### src/rtl/fde_sequencer.sv
// Instruction-cycle sequencer: walks NUM_PHASES one-hot phases per instruction,
// inserts per-phase wait states, honours stall/step/enable, halts at instruction
// boundaries and counts retired instructions.
module fde_sequencer #(
   parameter  int unsigned NUM_PHASES = 3,
   parameter  int unsigned WAIT_W     = 4,
   parameter  int unsigned CNT_W      = 16,
   localparam int unsigned PHASE_W    = $clog2(NUM_PHASES)
) (
   input  logic                         clk,
   input  logic                         rst,
   input  logic                         enable,
   input  logic                         stall,
   input  logic                         step_mode,
   input  logic                         step,
   input  logic                         halt_req,
   input  logic                         resume,
   input  logic [NUM_PHASES*WAIT_W-1:0] wait_cycles,
   output logic [NUM_PHASES-1:0]        phase_onehot,
   output logic [PHASE_W-1:0]           phase_idx,
   output logic                         phase_last,
   output logic                         cycle_done,
   output logic                         idle,
   output logic                         halted,
   output logic [CNT_W-1:0]             instr_count
);

   localparam logic [PHASE_W-1:0] LastPh = PHASE_W'(NUM_PHASES - 1);

   typedef enum logic [1:0] {StIdle, StRun, StHalted} state_e;

   state_e                  state_q, state_d;
   logic [PHASE_W-1:0]      ph_q, ph_d;
   logic [WAIT_W-1:0]       wc_q, wc_d;
   logic [CNT_W-1:0]        cnt_q, cnt_d;
   logic [NUM_PHASES-1:0]   onehot_q, onehot_d;
   logic [PHASE_W-1:0]      idx_q, idx_d;
   logic                    idle_q, idle_d;
   logic                    halted_q, halted_d;

   logic [WAIT_W-1:0]       cur_wait;
   logic                    run;
   logic                    adv;
   logic                    at_last_ph;
   logic                    last_cyc;

   // Select the wait-state budget of the active phase.
   always_comb begin
      cur_wait = '0;
      for (int p = 0; p < NUM_PHASES; p++) begin
         if (ph_q == PHASE_W'(p)) begin
            cur_wait = wait_cycles[p*WAIT_W +: WAIT_W];
         end
      end
   end

   // Live phase-end compare: shrinking the budget mid-phase ends it at once.
   always_comb begin
      run        = (state_q == StRun);
      adv        = enable & ~stall & (~step_mode | step);
      at_last_ph = (ph_q == LastPh);
      last_cyc   = run & (wc_q >= cur_wait);
      phase_last = last_cyc;
      cycle_done = ~rst & run & adv & last_cyc & at_last_ph;
   end

   // Next state, phase, wait counter, retire counter and registered outputs.
   always_comb begin
      state_d = state_q;
      ph_d    = ph_q;
      wc_d    = wc_q;
      cnt_d   = cnt_q;
      case (state_q)
         StIdle: begin
            if (enable) begin
               state_d = StRun;
               ph_d    = '0;
               wc_d    = '0;
            end
         end
         StRun: begin
            if (adv) begin
               if (!last_cyc) begin
                  wc_d = wc_q + WAIT_W'(1);
               end else if (!at_last_ph) begin
                  ph_d = ph_q + PHASE_W'(1);
                  wc_d = '0;
               end else begin
                  cnt_d = cnt_q + CNT_W'(1);
                  ph_d  = '0;
                  wc_d  = '0;
                  if (halt_req) begin
                     state_d = StHalted;
                  end
               end
            end
         end
         StHalted: begin
            // resume wins over a concurrent halt_req
            if (enable && resume) begin
               state_d = StRun;
               ph_d    = '0;
               wc_d    = '0;
            end
         end
         default: begin
            state_d = StIdle;
            ph_d    = '0;
            wc_d    = '0;
         end
      endcase

      onehot_d = '0;
      for (int p = 0; p < NUM_PHASES; p++) begin
         onehot_d[p] = (state_d == StRun) && (ph_d == PHASE_W'(p));
      end
      idx_d    = (state_d == StRun) ? ph_d : '0;
      idle_d   = (state_d == StIdle);
      halted_d = (state_d == StHalted);
   end

   // State register; rst dominates every other input.
   always_ff @(posedge clk) begin
      if (rst) begin
         state_q  <= StIdle;
         ph_q     <= '0;
         wc_q     <= '0;
         cnt_q    <= '0;
         onehot_q <= '0;
         idx_q    <= '0;
         idle_q   <= 1'b1;
         halted_q <= 1'b0;
      end else begin
         state_q  <= state_d;
         ph_q     <= ph_d;
         wc_q     <= wc_d;
         cnt_q    <= cnt_d;
         onehot_q <= onehot_d;
         idx_q    <= idx_d;
         idle_q   <= idle_d;
         halted_q <= halted_d;
      end
   end

   assign phase_onehot = onehot_q;
   assign phase_idx    = idx_q;
   assign idle         = idle_q;
   assign halted       = halted_q;
   assign instr_count  = cnt_q;

endmodule

### config.mk
export PLATFORM = asap7
export DESIGN_NAME = fde_sequencer
export DESIGN_NICKNAME = d
export VERILOG_FILES = /design/src/rtl/fde_sequencer.sv
export SDC_FILE = /design/constraint.sdc
export NUM_CORES = 1
export LEC_CHECK = 0
export BUFFER_PORTS_ARGS = -buffer_cell BUFx2_ASAP7_75t_R
export CAP_MARGIN = 20
export CORE_AREA = 0.8 0.8 10.1 10.3
export CORNER = WC
export CTS_CLUSTER_SIZE = 20
export DETAILED_ROUTE_END_ITERATION = 8
export DIE_AREA = 0 0 10.9 11.1
export PLACE_DENSITY_LB_ADDON = 0.2
export REMOVE_ABC_BUFFERS = 1
export SKIP_CTS_REPAIR_TIMING = 1
export SLEW_MARGIN = 20
export SYNTH_ARGS = -nofsm -noshare
export SYNTH_HDL_FRONTEND = slang
export SYNTH_SLANG_ARGS = --single-unit
export TNS_END_PERCENT = 1
### constraint.sdc
# times in ps, capacitances in fF
create_clock -name clk -period 710 [get_ports clk]
set_clock_uncertainty 10 [all_clocks]
set_input_delay 142 -clock clk [delete_from_list [all_inputs] [get_ports clk]]
set_output_delay 142 -clock clk [all_outputs]
set_load 2 [all_outputs]
==> results.cfg, run 1 <==
[run_status]
status = completed

[worst_hold_path]
min_to = wc_q[2]
min_path_cells = 2
hold_path_class = input pin to flop
hp-start = rst

[logic_synthesis]
seq_area_frac_synth = 0.351
synthCells = 209
ys_types = 29
synthSimpleGateAreaFrac = 0.285
synth_top_area_frac = 0.351
synth_compound_area_frac = 0.210
syn_avg_cell_area_um2 = 0.119
synth_area_um2 = 24.9
synth_xor_area_frac = 0.0392
synth_comb_area_leader = simple AND/OR/NAND/NOR gates
yosys_warnings = 1
ys_top_cells_by_area = DFFHQNx1 35%, AND2x2 6.3%, INVx1 5.8%
synthAdderAreaFrac = 0.0105
yosys.area.top_type = DFFHQNx1
ys_seq_elements = 30

[worst_setup_path]
r2r.worst_path.cells = 8
slowest_delay_ps = 122
critPathCaptureType = output port
crit_slowest_cell = DFFHQNx2
r2r-end = instr_count[14]
crit_type = flop to output port
critPathMaxFanout = 9
critPathLaunchType = flop
rr_startpoint = instr_count[0]
crit_arrival_ps = 524
reg2reg_slack_ps = 102
crit_chain = AND2x2, AO21x1, OA211x2, MAJx2, OA21x2, OR2x6, NOR2x1, BUFx2
worst-endpoint-required_ps = 558

[timing]
hold_viol_final = 0
slew-limit-headroom = 0.313
final-max-slew-violation-count = 0
grt_setup_unrepaired = false
setup_viol = 0
holdWs_ps = 90.8
fin_crit_sh = 0.952
tightest_slew_ps = 220
max_freq_ghz = 1.48
min_period_ps = 676

[grt]
use_m3 = 0.0949
m4_usage = 0.0214
grt-busiest-layer = M2
grt_usage = 0.0525
grtUsagem2 = 0.118
grt_pass1_wl_um = 821
grt_start_max_net_pins = 22
grt_pass1_vias = 1827
overflow = 0

[pwr]
leakage_nw = 398
power.density_nw_per_um2 = 2430
irDropWorstVdd_mv = 0.599

[clock_tree]
numClockSinks = 30
clk_pin_slew_ps = 47
insertion_delay_ps = 75
cts_max_level = 2
numCtsBuffers = 5
cts_root_buffer = BUFx2
cts_tree = built
clockBufferDepth = 2

[floorplanning]
fp.dieH_um = 11.1
die_area_um2 = 121
core_um2 = 87.8
die_x_um = 10.9
initial_core_util = 0.284
std_cell_rows = 35
ios = 45

[run]
cap_violations = 0

[detailed_routing]
routed_wl_um = 500
wire_per_inst_um = 1.55
drt_iter0_drc = 32
drt_pass1_iterations = 2
viasPerCell = 5.71
num_vias = 1838
postRouteAntennaNets = 0
route.detailed.drc = 0

[cells_and_area]
area_growth_pct = 21.2
final-instance-count-excl-fill = 322
drive_gt1_frac = 0.421
diodes = 0
fin_nets = 271
final_area_um2 = 30.2

[placement]
dp_hpwl_um = 371
place.gp.congestion = 0.529
place_area_um2 = 29.2
portBuffers = 44
placedCellCount = 311
-- report_power, final --
| group | switching (mW) | internal [mW] | leakage [nW] |
|---|---|---|---|
| logic | 0.00412 | 0.00396 | 311 |
| registers | 0.000426 | 0.0395 | 77.4 |
| clock network | 0.0135 | 0.0116 | 10.4 |
| total | 0.0181 | 0.0551 | 398 |
-- cell usage in the layout (no fill, tap or decap), types with 2 or more instances in the layout --
master    count
AOI21x1       4
AND3x1       13
AND2x2       18
BUFx4f        3
AO22x1        3
NAND2x1       8
DFFHQNx1     29
AO21x1        8
OA211x2       5
OR2x2         6
INVx1        32
OR3x1        15
BUFx2        54
OAI21x1      12
OA21x2        9
MAJx2         2
AO32x1        2
OR5x1         3
NOR2x1        5
XNOR2x2       5
OR4x1         6
-- critical path: cells and delay by family (launching register included) --
family / cells / cell delay, ps
simple gates: 3 / 115
compound gates: 3 / 126
flops: 1 / 122
buf+inv: 1 / 34
fa+ha+maj: 1 / 50
-- through the flow --
stage          power, mW   util  worst slack (ps)  setup TNS [ps]
5_1_grt           0.0759  0.345              8.88               0
4_1_cts           0.0741  0.341             -15.5           -15.5
3_5_place_dp      0.0501  0.333              72.5               0
2_1_floorplan     0.0472      -               100               0
3_3_place_gp      0.0501  0.333              71.9               0
6_report          0.0735  0.345              33.8               0
-- cells by family after synthesis --
kind of cell / after synthesis
AO/OA/AOI/OAI: 46
buffers and inverters: 47
adder cells (fa/ha/maj): 2
AND/OR/NAND/NOR: 78
XOR/XNOR: 6
flip-flops: 30
-- layer usage --
layer	vias to the layer above	wire length, µm
M2	953	227
M6	0	0
M1	781	-
M7	-	0
M4	25	33
M5	0	21
M3	79	218
-- synthesized netlist by cell type (all sizes together) --
library cell	number
OAI21	12
AO22	3
OR3	15
DFFHQN	30
NOR3	1
NOR2	5
AND5	1
AOI211	1
AND2	18
NAND2	8
OR2	7
OR5	3
AND3	13
AO21	8
AO221	1
BUF	14
AO32	2
OA221	1
AND4	1
OA21	9
MAJ	2
OR4	6
INV	33
XNOR2	6
OA211	5
AOI21	4
-- final cells by class --
class                   count  area, µm²
clock buffers               8      0.714
fillers                   464       57.5
inverters                  33       1.46
multi-input cells         132       13.7
flip-flops and latches     30       8.76
well taps                  70       2.04
repair buffers             49       3.57
-- registers in the layout (all words and copies together) (netlist names) --
signal / flops
ph_q: 2
wc_q: 4
phase_idx: 2
phase_onehot: 3
instr_count: 16
state_q: 2
idle: 1
-- worst max path at each step --
stage | startpoint | end | slack [ps]
2_1_floorplan | ph_q[1] | cycle_done | 100
3_3_place_gp | wait_cycles[0] | cycle_done | 72
3_5_place_dp | wait_cycles[2] | cycle_done | 73
4_1_cts | ph_q[0] | cycle_done | -16
5_1_grt | ph_q[0] | cycle_done | 9
6_report | ph_q[0] | cycle_done | 34
Note: power is estimated with default switching activity, not from simulation.
==> run 2, diff against run 1 <==
- CORE_AREA: 0.8 0.8 10.1 10.3 -> 1.5 1.5 10.8 11
- CTS_BUF_LIST: default -> BUFx8_ASAP7_75t_R
- DIE_AREA: 0 0 10.9 11.1 -> 0 0 12.3 12.5
==> run 2 against run 1 <==
Effect of this change: die area rose by 27%; final cell count fell by 1.2%; combinational power fell by 0.5%; count of clock-buffer cells in the layout did not move; utilization rose by 1.5 points; largest power group is now the clock network.
==> results.cfg, run 2 (synthesis results as in run 1) <==
[grt]
overflow = 0
grt_pass1_vias = 1775
grt_start_max_net_pins = 22
grt_pass1_wl_um = 825
grt_usage = 0.0420

[detailed_routing]
drt_pass1_iterations = 3
viasPerCell = 5.79
num_vias = 1840
wl_m4_um = 42
postRouteAntennaNets = 0
wire_per_inst_um = 1.63
wl_m2_um = 220
route.detailed.drc = 0
drt_iter0_drc = 59
routed_wl_um = 519
dr_wl_m3_um = 223

[worst_setup_path]
r2r-end = instr_count[10]
rr_startpoint = ph_q[1]
critPathMaxFanout = 9
crit_arrival_ps = 540
crit_path_end = cycle_done
startpoint = ph_q[1]
critPathCaptureType = output port
slowest_delay_ps = 116
crit_chain = INVx1, AND2x2, AO22x1, MAJx2, OA21x2, OR2x2, NOR2x1, BUFx2
worst-endpoint-required_ps = 558
crit_type = flop to output port
crit_slowest_cell = DFFHQNx1
r2r.worst_path.cells = 9
reg2reg_slack_ps = 108
critPathLaunchType = flop

[placement]
placedCellCount = 310
place.gp.congestion = 0.525
dp_hpwl_um = 402
portBuffers = 44

[clock_tree]
cts_max_level = 2
cts_root_buffer = BUFx8
cts_tree = built
insertion_delay_ps = 65
numCtsBuffers = 5
clockBufferDepth = 2
clk_pin_slew_ps = 21
numClockSinks = 30

[timing]
max_freq_ghz = 1.45
tns_ps = 0
tightest_slew_ps = 220
fin_crit_sh = 0.974
hold_viol_final = 0
min_period_ps = 692
final-max-slew-violation-count = 0
slew-limit-headroom = 0.314
setup_viol = 0
grt_setup_unrepaired = false

[floorplanning]
fp.dieH_um = 12.5
core_um2 = 85.3
die_x_um = 12.3
die_area_um2 = 154
initial_core_util = 0.293
ios = 45
std_cell_rows = 34

[cells_and_area]
largest_reg_flops = 16
area_growth_pct = 22.8
diodes = 0
layout_common_cells = 47 x BUFx2, 32 x INVx1, 29 x DFFHQNx1
drive_gt1_frac = 0.416
nFillCells = 455
final-instance-count-excl-fill = 318
fin_nets = 269
layout_commonest_cell = BUFx2

[run_status]
status = completed

[pwr]
irDropWorstVdd_mv = 0.871
leakage_nw = 409
power.density_nw_per_um2 = 3020

[worst_hold_path]
hold_path_class = flop to flop
min_path_cells = 2

[run]
cap_violations = 0
==> run 2: critical path, delay by kind of cell (launching register included) <==
family | cells | cell delay (ps)
AOI/OAI and AO/OA | 2 | 87
adders and majority gates | 1 | 53
buffers and inverters | 2 | 81
DFF | 1 | 116
and+or+nand+nor | 3 | 133
==> run 2: worst min-delay path by stage <==
stage                          from               to
finish              instr_count[11]  instr_count[11]
global route        instr_count[11]  instr_count[11]
CTS                 instr_count[11]  instr_count[11]
detailed placement  instr_count[11]  instr_count[11]
global placement    instr_count[11]  instr_count[11]
floorplan           instr_count[11]  instr_count[11]
==> run 2: power breakdown <==
part / leakage, nW / total, mW / switching, mW / internal, mW
logic: 305 / 0.00835 / 0.00409 / 0.00395
registers: 77.4 / 0.0404 / 0.000403 / 0.0400
clock network: 26.4 / 0.0437 / 0.0140 / 0.0297
total: 409 / 0.0925 / 0.0185 / 0.0736
==> run 2: metrics by stage <==
stage	total power, mW	worst slack (ps)	hold WS (ps)	util	instance area (µm²)
final	0.0925	18.3	97.1	0.359	30.6
after floorplan	0.0472	100	90.4	-	23.8
after global placement	0.0501	72.0	96.3	0.343	29.2
after CTS	0.0933	3.13	97.2	0.359	30.6
after global routing	0.0951	0.300	101	0.359	30.6
after detailed placement	0.0501	70.7	96.5	0.343	29.2
==> run 2: area by class of cell <==
class	instances	area, µm²	share of cell area
well taps	68	1.98	0.0647
multi-input cells	132	13.6	0.444
repair buffers	47	3.43	0.112
inverters	33	1.46	0.0476
clock buffers	8	1.40	0.0457
flip-flops and latches	30	8.76	0.286
==> run 2: metal layers <==
metal  global-route usage  share of wire
M6                      0              0
M7                      0              0
M5                 0.0177          0.062
M4                 0.0219          0.081
M2                 0.0927           0.42
M3                 0.0743           0.43
